===== src/rtl/multicycle_controller.sv =====
// -----------------------------------------------------------------------------
// multicycle_controller
//
// Moore-style main control FSM for the multicycle MIPS-subset datapath.
// It steps through fetch, decode, execute, memory and writeback, one state
// per clock. In each state it drives the datapath mux selects, the write
// enables and the 2-bit ALUOp used by the ALU decoder.
//
// Optional build macro:
//   BNE_SUPPORT_EN  - adds bne (opcode 6'h05) through state BRANCH_NE (12).
//                     When the macro is undefined, 6'h05 is illegal and
//                     code 12 is an unused state.
//
// Ports:
//   clk       in   rising-edge clock
//   reset     in   synchronous, active-high; State goes to FETCH
//   Op        in   opcode taken from the instruction register
//   Zero      in   ALU zero flag; affects PCEn only
//   MemWrite  out  data memory write enable
//   IRWrite   out  instruction register load
//   RegWrite  out  register file write enable
//   PCEn      out  PC load = PCWrite | (Branch & Zero) [| (BranchNE & ~Zero)]
//   IorD      out  memory address select (0 = PC, 1 = ALUOut)
//   RegDst    out  write register select (0 = rt, 1 = rd)
//   MemtoReg  out  writeback select (0 = ALUOut, 1 = Data)
//   ALUSrcA   out  ALU A select (0 = PC, 1 = A)
//   ALUSrcB   out  ALU B select (00 B, 01 4, 10 SignImm, 11 SignImm<<2)
//   PCSrc     out  next-PC select (00 ALUResult, 01 ALUOut, 10 jump target)
//   ALUOp     out  ALU decoder control (00 add, 01 sub, 10 funct)
//   Illegal   out  one-cycle pulse in DECODE for an unsupported opcode
//   State     out  current state code, for debug
// -----------------------------------------------------------------------------
module multicycle_controller #(
   parameter int          STATE_W  = 4,
   parameter logic [5:0]  OP_LW    = 6'h23,
   parameter logic [5:0]  OP_SW    = 6'h2B,
   parameter logic [5:0]  OP_RTYPE = 6'h00,
   parameter logic [5:0]  OP_BEQ   = 6'h04,
   parameter logic [5:0]  OP_ADDI  = 6'h08,
   parameter logic [5:0]  OP_J     = 6'h02
) (
   input  logic               clk,
   input  logic               reset,
   input  logic [5:0]         Op,
   input  logic               Zero,
   output logic               MemWrite,
   output logic               IRWrite,
   output logic               RegWrite,
   output logic               PCEn,
   output logic               IorD,
   output logic               RegDst,
   output logic               MemtoReg,
   output logic               ALUSrcA,
   output logic [1:0]         ALUSrcB,
   output logic [1:0]         PCSrc,
   output logic [1:0]         ALUOp,
   output logic               Illegal,
   output logic [STATE_W-1:0] State
);

`ifdef BNE_SUPPORT_EN
   localparam logic [5:0] OP_BNE = 6'h05;
`endif

   typedef enum logic [STATE_W-1:0] {
      S_FETCH     = STATE_W'(0),
      S_DECODE    = STATE_W'(1),
      S_MEMADR    = STATE_W'(2),
      S_MEMRD     = STATE_W'(3),
      S_MEMWB     = STATE_W'(4),
      S_MEMWR     = STATE_W'(5),
      S_EXECUTE   = STATE_W'(6),
      S_ALUWB     = STATE_W'(7),
      S_BRANCH    = STATE_W'(8),
      S_ADDIEXEC  = STATE_W'(9),
      S_ADDIWB    = STATE_W'(10),
`ifdef BNE_SUPPORT_EN
      S_JUMP      = STATE_W'(11),
      S_BRANCH_NE = STATE_W'(12)
`else
      S_JUMP      = STATE_W'(11)
`endif
   } state_t;

   state_t state_q;
   state_t state_d;

   // Internal branch/PC-write terms that are folded into PCEn.
   logic pc_write;
   logic branch;
   logic branch_ne;

   // Supported opcode check, shared by next-state and Illegal logic.
   function automatic logic op_supported(input logic [5:0] op);
      logic ok;
      ok = (op == OP_LW)   || (op == OP_SW)   || (op == OP_RTYPE) ||
           (op == OP_BEQ)  || (op == OP_ADDI) || (op == OP_J);
`ifdef BNE_SUPPORT_EN
      ok = ok || (op == OP_BNE);
`endif
      return ok;
   endfunction

   // State register
   always_ff @(posedge clk) begin
      if (reset) begin
         state_q <= S_FETCH;
      end else begin
         state_q <= state_d;
      end
   end

   // Next-state logic. Unused codes fall through to FETCH.
   always_comb begin
      state_d = S_FETCH;
      case (state_q)
         S_FETCH:    state_d = S_DECODE;
         S_DECODE: begin
            if ((Op == OP_LW) || (Op == OP_SW)) begin
               state_d = S_MEMADR;
            end else if (Op == OP_RTYPE) begin
               state_d = S_EXECUTE;
            end else if (Op == OP_BEQ) begin
               state_d = S_BRANCH;
            end else if (Op == OP_ADDI) begin
               state_d = S_ADDIEXEC;
            end else if (Op == OP_J) begin
               state_d = S_JUMP;
`ifdef BNE_SUPPORT_EN
            end else if (Op == OP_BNE) begin
               state_d = S_BRANCH_NE;
`endif
            end else begin
               // Unsupported opcode: abandon the instruction with no writes.
               state_d = S_FETCH;
            end
         end
         // Only lw and sw reach MEMADR, so anything that is not lw is a store.
         S_MEMADR:   state_d = (Op == OP_LW) ? S_MEMRD : S_MEMWR;
         S_MEMRD:    state_d = S_MEMWB;
         S_EXECUTE:  state_d = S_ALUWB;
         S_ADDIEXEC: state_d = S_ADDIWB;
         default:    state_d = S_FETCH;
      endcase
   end

   // Moore outputs, decoded from the current state only. Zero enters
   // solely through PCEn. Reset then overrides the decoded values so the
   // aborted instruction cannot write anything in the reset cycle.
   always_comb begin
      MemWrite  = 1'b0;
      IRWrite   = 1'b0;
      RegWrite  = 1'b0;
      IorD      = 1'b0;
      RegDst    = 1'b0;
      MemtoReg  = 1'b0;
      ALUSrcA   = 1'b0;
      ALUSrcB   = 2'b00;
      PCSrc     = 2'b00;
      ALUOp     = 2'b00;
      Illegal   = 1'b0;
      pc_write  = 1'b0;
      branch    = 1'b0;
      branch_ne = 1'b0;

      case (state_q)
         S_FETCH: begin
            IRWrite  = 1'b1;
            pc_write = 1'b1;
            ALUSrcB  = 2'b01;
            ALUOp    = 2'b00;
         end
         S_DECODE: begin
            ALUSrcB = 2'b11;
            ALUOp   = 2'b00;
            Illegal = ~op_supported(Op);
         end
         S_MEMADR: begin
            ALUSrcA = 1'b1;
            ALUSrcB = 2'b10;
         end
         S_MEMRD: begin
            IorD = 1'b1;
         end
         S_MEMWB: begin
            MemtoReg = 1'b1;
            RegWrite = 1'b1;
         end
         S_MEMWR: begin
            IorD     = 1'b1;
            MemWrite = 1'b1;
         end
         S_EXECUTE: begin
            ALUSrcA = 1'b1;
            ALUOp   = 2'b10;
         end
         S_ALUWB: begin
            RegDst   = 1'b1;
            RegWrite = 1'b1;
         end
         S_BRANCH: begin
            ALUSrcA = 1'b1;
            ALUOp   = 2'b01;
            PCSrc   = 2'b01;
            branch  = 1'b1;
         end
         S_ADDIEXEC: begin
            ALUSrcA = 1'b1;
            ALUSrcB = 2'b10;
         end
         S_ADDIWB: begin
            RegWrite = 1'b1;
         end
         S_JUMP: begin
            PCSrc    = 2'b10;
            pc_write = 1'b1;
         end
`ifdef BNE_SUPPORT_EN
         S_BRANCH_NE: begin
            ALUSrcA   = 1'b1;
            ALUOp     = 2'b01;
            PCSrc     = 2'b01;
            branch_ne = 1'b1;
         end
`endif
         default: begin
            // Unused codes keep every output at 0.
         end
      endcase

      PCEn = pc_write | (branch & Zero) | (branch_ne & ~Zero);

      if (reset) begin
         MemWrite = 1'b0;
         IRWrite  = 1'b0;
         RegWrite = 1'b0;
         PCEn     = 1'b0;
         Illegal  = 1'b0;
         IorD     = 1'b0;
         RegDst   = 1'b0;
         MemtoReg = 1'b0;
         ALUSrcA  = 1'b0;
         ALUSrcB  = 2'b01;
         PCSrc    = 2'b00;
         ALUOp    = 2'b00;
      end
   end

   assign State = state_q;

endmodule


===== config.mk =====
export PLATFORM = ihp-sg13g2
export DESIGN_NAME = multicycle_controller
export DESIGN_NICKNAME = d
export VERILOG_FILES = /design/src/rtl/multicycle_controller.sv
export SDC_FILE = /design/constraint.sdc
export NUM_CORES = 1
export LEC_CHECK = 0
export BUFFER_PORTS_ARGS = -buffer_cell sg13g2_buf_2
export CORE_AREA = 22 22 85 88
export CTS_CLUSTER_DIAMETER = 120
export DETAILED_ROUTE_END_ITERATION = 16
export DIE_AREA = 0 0 107 110
export PLACE_DENSITY = 0.54
export SYNTH_ARGS = -nofsm -noshare
export SYNTH_HDL_FRONTEND = slang
export SYNTH_SLANG_ARGS = --single-unit
export TNS_END_PERCENT = 30

===== constraint.sdc =====
create_clock -name clk -period 2 [get_ports clk]
set_input_delay 0.3 -clock clk [delete_from_list [all_inputs] [get_ports clk]]
set_output_delay 0.3 -clock clk [all_outputs]
set_load 0.02 [all_outputs]

==> summary.txt, run 1 <==
outcome = complete, no violations
part of the Yosys area used for sequential elements = 20.6%
Overflow after GRT = 0
Clk Tree Root Cell = buf_2
post-layout min period = 1.39 ns
final number of setup-violating endpoints = 0
IO Pins = 28
hold buffers post-CTS = 0
DR DRC count = 0
die area = 11800 um2
FF+latch count, synth = 4
maximum VDD drop = 0.726 mV
first-pass GRT wire length = 4210 um
Pre-antenna DRT Iters = 4
Clock Tree Buf Depth = 2
crit start category = register
tap cells = 0
Slew HR = 92.8%
GRT Resource Usage Total = 3.23%
Worst Setup EP = ALUSrcB[1]
r2r setup slk = 0.99 ns
Post-Syn Area = 951 um2
R2R depth = 5
post-CTS resize count = 0
vias in the first global route = 716
Largest register FFs = 4
FF-to-FF End = State[2]$_SDFF_PP0_
GP Congestion = 0.505
worst hold path type = input port to register
Metal4 Wirelength = 13 um
number of DRC markers in iteration 0 = 17
routed vias/inst = 5.68
clock transition at the registers of the reported paths = 0.03 ns
kind of critical path = register to output port
max-fanout violation count = 0
Metal3 routed WL = 1430 um
Fin Clk Skew = 0.00305 ns
Post-DP HPWL = 2240 um
Routed WL = 2650 um
core region area = 4040 um2
static leakage = 176 nW
Synth cell types = 27
Worst-Margin Slew = 0.181 ns
Top FF cell, synth = dfrbpq_1
Metal2 WL = 1210 um
Fillers = 303
Setup Buffers After CTS = 0
Initial Utilization = 23.5%
Synth-to-Final Area Change = 29.0%
post-synth top area share = 20.6%
pin count of the biggest net entering global routing = 9
Num CTS Buffers = 3
CTS sink count = 4
RSZ-0062 raised after global routing = false
CP arrival = 1.09 ns
final antenna-violating net count = 0
most common cell in the netlist = nor2_1
Fmax achieved = 0.721 GHz
Buffers on Ports = 27
H-tree level count = 1
critical path peak fanout = 8
Via Count = 664
overall power = 0.216 mW
CTS tree = done
initial antenna violation count = 0
r2r startpoint = State[1]$_SDFF_PP0_
synthesized area per cell = 11.5 um2
drt wl/cell = 22.7 um
# rows = 17
Fin. Hold Viols = 0
Critical Path Start = State[1]$_SDFF_PP0_
Max Cap Violations = 0
synth top area cells = dfrbpq_1 21%, a21oi_1 8.6%, nor2_1 7.6%
share of cells above drive strength 1 = 27.4%
die width = 107 um
Synth Instances = 83
post-synth top area cell = dfrbpq_1
Die Ht = 110 um
fin crit share = 69.3%
power per cell area = 176 nW/um2
worst endpoint required time = 1.70 ns
antenna cells = 0
CP endpoint kind = output port
Clock Latency Late Sink = 0.14 ns
Commonest cells post-synth = 10 x nor2_1, 9 x a21oi_1, 7 x nor3_1, 7 x o21ai_1, 5 x or2_1
Final #Nets = 128
hold depth = 2
Syn. warnings = 1
Setup TNS = 0 ns
final max-slew violation count = 0
## per-stage QoR
stage / hold WS (ns) / instance area, um2 / util (%) / cells / setup WS, ns
after global placement: 0.417 / 1200 / 29.7 / 114 / 0.762
after detailed placement: 0.409 / 1200 / 29.7 / 114 / 0.755
final: 0.364 / 1230 / 30.4 / 117 / 0.613
after CTS: 0.360 / 1230 / 30.4 / 117 / 0.605
after floorplan: 0.358 / 973 / - / 86 / 0.819
after global routing: 0.373 / 1230 / 30.4 / 117 / 0.530
## cell usage in the layout (no fill, tap or decap), types with 4 or more instances in the layout
cell type	Yosys	final
inv_1	4	4
nand2_1	4	4
tiehi	1	4
buf_2	2	30
buf_1	1	7
nor3_1	7	7
dfrbpq_1	4	4
nor2_1	10	10
nand2b_1	4	4
a21oi_1	9	9
or2_1	5	5
o21ai_1	7	7
## how the worst min path moves through the flow
stage	start	endpoint	slack, ns
global placement	State[0]$_SDFF_PP0_	State[3]$_SDFF_PP0_	0.42
CTS	reset	State[0]$_SDFF_PP0_	0.36
floorplan	reset	State[0]$_SDFF_PP0_	0.36
detailed placement	State[0]$_SDFF_PP0_	State[3]$_SDFF_PP0_	0.41
finish	reset	State[0]$_SDFF_PP0_	0.36
global route	reset	State[0]$_SDFF_PP0_	0.37
## cell families after synthesis
kind of cell / after synthesis / synth area share, %
AND/OR/NAND/NOR: 46 / 45.6
AO/OA/AOI/OAI: 19 / 18.9
flip-flops: 4 / 20.6
other: 1 / 0.763
XOR/XNOR: 3 / 4.58
buffers and inverters: 10 / 9.54
## critical path, stage by stage (launching register included)
cell,delay (ns)
dfrbpq_1,0.26
buf_1,0.19
nand2b_1,0.14
nand2b_1,0.15
a21oi_1,0.09
buf_2,0.12
## per-layer routing
metal / track usage (%) / share of wire (%)
Metal5: 0 / 0
Metal4: 0 / 0.49
Metal3: 5.89 / 54
Metal2: 7.15 / 46
## power breakdown
| part | internal, mW | switching, mW |
|---|---|---|
| Sequential | 0.111 | 0.00155 |
| Combinational | 0.0216 | 0.0315 |
| Clock | 0.0293 | 0.0215 |
| Total | 0.161 | 0.0545 |
## final cells by class
cell class	instances	area, um2	share of cell area, %
multi-input cells	68	657	53.6
repair buffers	34	296	24.1
flip-flops and latches	4	196	16.0
tie cells	4	29.0	2.37
clock buffers	3	27.2	2.22
inverters	4	21.8	1.78
Power figures use the tool's default switching activity.
==> run 2: changes to the inputs <==
==> constraint.sdc (replaced) <==
create_clock -name clk -period 1.35 [get_ports clk]
set_input_delay 0.2025 -clock clk [delete_from_list [all_inputs] [get_ports clk]]
set_output_delay 0.2025 -clock clk [all_outputs]
set_load 0.02 [all_outputs]
==> summary.txt, run 2 (synthesis results as in run 1) <==
outcome = complete, no violations
R2R depth = 4 (-1)
kind of critical path = register to output port
Via Count = 651 (-2.0%)
Critical Path Stages = 5 (unchanged)
Fillers = 302 (-0.33%)
Num CTS Buffers = 3 (unchanged)
Initial Utilization = 23.5% (unchanged)
Fin. Hold Viols = 0 (unchanged)
Buffers on Ports = 27 (unchanged)
Die Ht = 110 um (unchanged)
final number of setup-violating endpoints = 0 (unchanged)
r2r setup slk = 0.39 ns (-0.60 ns)
# rows = 17 (unchanged)
Post-DP Area = 1200 um2 (+0.15%)
die width = 107 um (unchanged)
most frequent cells in the layout = 31 x buf_2, 10 x nor2_1, 9 x a21oi_1
first-pass GRT wire length = 4180 um (-0.69%)
Largest register FFs = 4 (unchanged)
CP endpoint kind = output port
number of DRC markers in iteration 0 = 51 (+34)
Setup Buffers After CTS = 0 (unchanged)
crit-path cells = buf_2, nor3_1, a22oi_1, nor2_1, buf_2
Clk Tree Root Cell = buf_2
initial antenna violation count = 0 (unchanged)
Clock Latency Late Sink = 0.13 ns (about the same)
vias in the first global route = 720 (+0.56%)
routed vias/inst = 5.56 (-2.0%)
Synth-to-Final Area Change = 29.2%
static leakage = 176 nW (about the same)
cell family with most CP delay = buffers and inverters
Slowest Stage Delay on Critical Path = 0.22 ns (-0.04 ns)
Final #Nets = 128 (unchanged)
CP arrival = 0.94 ns (-0.15 ns)
hold_ws = 0.278 ns (-0.0864 ns)
CP Buf/Inv Count = 2 (unchanged)
GP Congestion = 0.502 (-0.69%)
tap cells = 0 (unchanged)
core region area = 4040 um2 (unchanged)
CTS sink count = 4 (unchanged)
final worst slack = 0.207 ns (-0.406 ns)
Pre-antenna DRT Iters = 3 (-1)
pin count of the biggest net entering global routing = 9 (unchanged)
Setup WS pre-CTS = 0.296 ns (-0.459 ns)
post-CTS resize count = 0 (unchanged)
Worst-Margin Slew = 0.179 ns (-0.00218 ns)
crit start category = register
drt wl/cell = 22.5 um (-0.94%)
DR DRC count = 0 (unchanged)
Setup TNS = 0 ns (unchanged)
final core area utilization = 30.4% (+0.045 points)
IO Pins = 28 (unchanged)
worst endpoint required time = 1.15 ns (-0.55 ns)
Worst path most repeated cell = buf_2
CTS tree = done
Max Cap Violations = 0 (unchanged)
worst hold path type = input port to register
die area = 11800 um2 (unchanged)
Overflow after GRT = 0 (unchanged)
maximum VDD drop = 1.66 mV (+130%)
power per cell area = 257 nW/um2 (+46%)
hold buffers post-CTS = 0 (unchanged)
hold depth = 2 (unchanged)
commonest non-fill, non-tap cell in the layout = buf_2
GRT Resource Usage Total = 3.20% (-0.036 points)
share of cells above drive strength 1 = 28.2% (+0.85 points)
slowest stage cell, crit path = dfrbpq_1
post-layout min period = 1.14 ns
Routed WL = 2630 um (-0.94%)
critical path peak fanout = 7 (-1)
max-fanout violation count = 0 (unchanged)
antenna cells = 0 (unchanged)
Slew HR = 92.9% (about the same)
final antenna-violating net count = 0 (unchanged)
Fmax achieved = 0.875 GHz
fin crit share = 84.6%
RSZ-0062 raised after global routing = false
Fin Clk Skew = 0.00142 ns (-0.00163 ns)
Final Cell Area = 1230 um2 (+0.15%)
Clock Tree Buf Depth = 2 (unchanged)
H-tree level count = 1 (unchanged)
final max-slew violation count = 0 (unchanged)
clock transition at the registers of the reported paths = 0.03 ns (about the same)
Post-DP HPWL = 2260 um (+1.1%)
run 2: cell count changes in the layout (fill, tap and decap cells not counted):
cell   delta
buf_2     +1
buf_1     -1
run 2: area by class of cell:
| cell class | count | area, um2 | share of cell area [%] |
|---|---|---|---|
| multi-input combinational | 68 | 657 | 53.5 |
| inverter | 4 | 21.8 | 1.77 |
| sequential | 4 | 196 | 16.0 |
| tie | 4 | 29.0 | 2.36 |
| clock buffer | 3 | 27.2 | 2.22 |
| timing repair buffer | 34 | 298 | 24.2 |
run 2: final timing paths:
path	start	end
max	State[0]$_SDFF_PP0_	RegWrite
max reg2reg	State[2]$_SDFF_PP0_	State[2]$_SDFF_PP0_
min reg2reg	State[3]$_SDFF_PP0_	State[0]$_SDFF_PP0_
min	reset	State[0]$_SDFF_PP0_
run 2: stage by stage:
step | cells | power (mW)
2_1_floorplan | 86 | 0.217
3_3_place_gp | 114 | 0.245
3_5_place_dp | 114 | 0.246
4_1_cts | 117 | 0.319
5_1_grt | 117 | 0.333
6_report | 117 | 0.315
run 2: power breakdown:
group / switching [mW] / total, mW / internal (mW)
registers: 0.00329 / 0.167 / 0.164
clock network: 0.0275 / 0.0709 / 0.0433
logic: 0.0452 / 0.0771 / 0.0319
run 2: routing by layer:
metal	part of all wire (%)	vias to the layer above	global-route usage, %	routed length, um
Metal5	0	-	0	0
Metal2	46	297	6.82	1210
Metal3	54	0	6.02	1420
Metal1	-	354	-	-
Metal4	0	0	0	0
==> run 3: changes to the inputs <==
--- a/config.mk
+++ b/config.mk
@@ -5,12 +5,13 @@
 export SDC_FILE = /design/constraint.sdc
 export NUM_CORES = 1
 export LEC_CHECK = 0
+export ABC_AREA = 1
 export BUFFER_PORTS_ARGS = -buffer_cell sg13g2_buf_2
 export CORE_AREA = 22 22 85 88
 export CTS_CLUSTER_DIAMETER = 120
 export DETAILED_ROUTE_END_ITERATION = 16
 export DIE_AREA = 0 0 107 110
-export PLACE_DENSITY = 0.54
+export PLACE_DENSITY = 0.52
 export SYNTH_ARGS = -nofsm -noshare
 export SYNTH_HDL_FRONTEND = slang
 export SYNTH_SLANG_ARGS = --single-unit
==> constraint.sdc (replaced) <==
create_clock -name clk -period 1.15 [get_ports clk]
set_input_delay 0.1725 -clock clk [delete_from_list [all_inputs] [get_ports clk]]
set_output_delay 0.1725 -clock clk [all_outputs]
set_load 0.02 [all_outputs]
==> summary.txt, run 3 <==
Syn. warnings = 1 (unchanged)
R2R depth = 8 (+4)
tap cells = 0 (unchanged)
Fillers = 303 (+0.33%)
slowest stage cell, crit path = dfrbpq_2
post-synth top area share = 22.8% (+2.2 points)
Setup TNS = 0 ns (unchanged)
Synth Instances = 86 (+3.6%)
Largest register FFs = 4 (unchanged)
Num CTS Buffers = 3 (unchanged)
r2r setup slk = 0.28 ns (-0.11 ns)
die area = 11800 um2 (unchanged)
multi-input logic area = 595 um2 (-9.4%)
Worst path most repeated cell = nor2_2
Switch Pwr = 0.0829 mW (+9.0%)
Initial Utilization = 21.2% (-2.3 points)
synthesized area per cell = 9.98 um2 (-13%)
routed vias/inst = 4.94 (-11%)
clock transition at the registers of the reported paths = 0.03 ns (about the same)
worst endpoint required time = 0.98 ns (-0.17 ns)
worst hold path type = input port to register
worst hold endpoint = State[1]$_SDFF_PP0_
outcome = complete, no violations
logic gate share of total power = 22.0% (-2.5 points)
synth top area cells = dfrbpq_1 23%, nor2_1 18%, nand2_1 10%
commonest non-fill, non-tap cell in the layout = buf_2
CTS sink count = 4 (unchanged)
Fmax achieved = 0.941 GHz
Clock Latency Late Sink = 0.13 ns (about the same)
core region area = 4040 um2 (unchanged)
# rows = 17 (unchanged)
crit-path cells = inv_1, nor2_2, inv_2, nor2_2, nand3_1, nor2_2, buf_2
Switching Share = 22.9% (-1.2 points)
share of cells above drive strength 1 = 41.2% (+13 points)
Overflow after GRT = 0 (unchanged)
Post-DP Area = 1120 um2 (-6.9%)
maximum VDD drop = 1.59 mV (-4.2%)
CTS tree = done
Final #Nets = 130 (+1.6%)
final max-slew violation count = 0 (unchanged)
Commonest cells post-synth = 21 x nor2_1, 12 x nand2_1, 11 x inv_1
die width = 107 um (unchanged)
Clock Tree Buf Depth = 2 (unchanged)
antenna cells = 0 (unchanged)
GP Congestion = 0.517 (+3.1%)
Metal2 WL = 1200 um (-0.99%)
first-pass GRT wire length = 3680 um (-12%)
vias in the first global route = 613 (-15%)
RSZ-0062 raised after global routing = false
FF+latch count, synth = 4 (unchanged)
most common cell in the netlist = nor2_1
Pre-antenna DRT Iters = 3 (unchanged)
final antenna-violating net count = 0 (unchanged)
Sequential Area = 203 um2 (+3.7%)
Metal4 Wirelength = 5 um (+5 um)
Routed WL = 2470 um (-6.0%)
Post-Syn Area = 858 um2 (-9.7%)
number of DRC markers in iteration 0 = 22 (-57%)
Synth-to-Final Area Change = 38.7%
Final Cell Area = 1190 um2 (-3.1%)
max-fanout violation count = 0 (unchanged)
Pint = 0.280 mW (+17%)
Synth cell types = 20 (-26%)
kind of critical path = register to output port
Clk Tree Root Cell = buf_2
Via Count = 588 (-9.7%)
hold buffers post-CTS = 0 (unchanged)
Buffers on Ports = 27 (unchanged)
post-synth top area cell = dfrbpq_1
Die Ht = 110 um (unchanged)
fin crit share = 92.4%
Clock Power Share = 23.0% (+0.5 points)
Slowest Stage Delay on Critical Path = 0.22 ns (about the same)
Fin. Hold Viols = 0 (unchanged)
initial antenna violation count = 0 (unchanged)
Top FF cell, synth = dfrbpq_1
r2r startpoint = State[1]$_SDFF_PP0_
hold depth = 4 (+2)
drt wl/cell = 20.8 um (-7.6%)
static leakage = 179 nW (+1.8%)
Metal3 routed WL = 1270 um (-11%)
HP Start = Op[3]
crit start category = register
FF-to-FF End = State[2]$_SDFF_PP0_
Fin Clk Skew = 0.000734 ns (-0.000686 ns)
Worst-Margin Slew = 0.152 ns (-0.0272 ns)
H-tree level count = 1 (unchanged)
part of the Yosys area used for sequential elements = 22.8% (+2.2 points)
post-layout min period = 1.06 ns
Post-DP HPWL = 2200 um (-2.8%)
critical path peak fanout = 7 (unchanged)
CP arrival = 0.89 ns (-0.05 ns)
DR DRC count = 0 (unchanged)
final number of setup-violating endpoints = 0 (unchanged)
Sequential Power Share = 55.0% (+2.0 points)
most frequent cells in the layout = 30 x buf_2, 19 x nor2_1, 11 x nand2_1
GRT Resource Usage Total = 2.87% (-0.33 points)
Max Cap Violations = 0 (unchanged)
IO Pins = 28 (unchanged)
Setup WS pre-CTS = 0.0980 ns (-0.198 ns)
power per cell area = 305 nW/um2 (+19%)
hold_ws = 0.350 ns (+0.0725 ns)
final worst slack = 0.0873 ns (-0.120 ns)
Slew HR = 93.9% (+1.1 points)
pin count of the biggest net entering global routing = 8 (-1)
CP endpoint kind = output port
[run 3: cell count changes after synthesis, sizes merged, moves of 3 or more]
cell and change:
buf -5, inv +9, nand2 +9, nor2 +14, nor3 -4, nor4 -3
o21ai -4, or2 -5
[run 3: layout make-up]
cell class	instances	share of cell area, %
Inverter	13	7.01
Clock buffer	3	2.29
Timing Repair Buffer	28	21.2
Tie cell	4	2.44
Multi-Input combinational cell	67	50.0
Sequential cell	4	17.1
[run 3: cells by family after synthesis]
logic type      synth area share [%]
simple gates                    53.1
flops                           22.8
other cells                    0.846
buf+inv                         9.94
compound gates                  13.3
[run 3: how the worst max path moves through the flow]
stage | depth (start not counted) | endpoint | startpoint | slack [ns]
finish | 7 | Illegal | State[0]$_SDFF_PP0_ | 0.09
global placement | 7 | PCEn | State[3]$_SDFF_PP0_ | 0.14
floorplan | 6 | PCEn | State[3]$_SDFF_PP0_ | 0.09
CTS | 8 | PCEn | State[2]$_SDFF_PP0_ | 0.02
global route | 7 | Illegal | State[0]$_SDFF_PP0_ | 0.004
detailed placement | 7 | Illegal | State[0]$_SDFF_PP0_ | 0.1
[run 3: worst max-delay path, delay by kind of cell, from the launching register on]
kind          cells  cell delay [ns]
simple gates      4             0.31
flops             1             0.22
buf+inv           3             0.22
[run 3: stage by stage]
step	utilization [%]	power (mW)	std cells
floorplan	-	0.241	89
finish	29.5	0.363	119
CTS	28.6	0.361	118
global placement	27.7	0.272	115
detailed placement	27.7	0.274	115
global route	29.5	0.382	119
[run 3: power groups by stage]
stage,sequential (mW),combinational (mW),clock [mW]
after CTS,0.199,0.0764,0.0859
final,0.199,0.0798,0.0835
after detailed placement,0.199,0.0745,0
after global routing,0.200,0.0891,0.0932
after floorplan,0.200,0.0410,0
after global placement,0.199,0.0735,0
[run 3: repair_timing]
item / 4_1_cts / 5_1_grt
pin swaps: 0 / 2
gates resized for setup: 5 / 8
setup endpoints to repair: 3 / 7
setup buffers: 0 / 1
hold endpoints to repair: 0 / 0
[run 3: per-layer routing]
layer | track usage, % | part of all wire, % | vias to the layer above
Metal2 | 6.74 | 48 | 249
Metal5 | 0 | 0 | -
Metal3 | 4.90 | 51 | 2
Metal4 | 0 | 0.20 | 0
Metal1 | - | - | 337
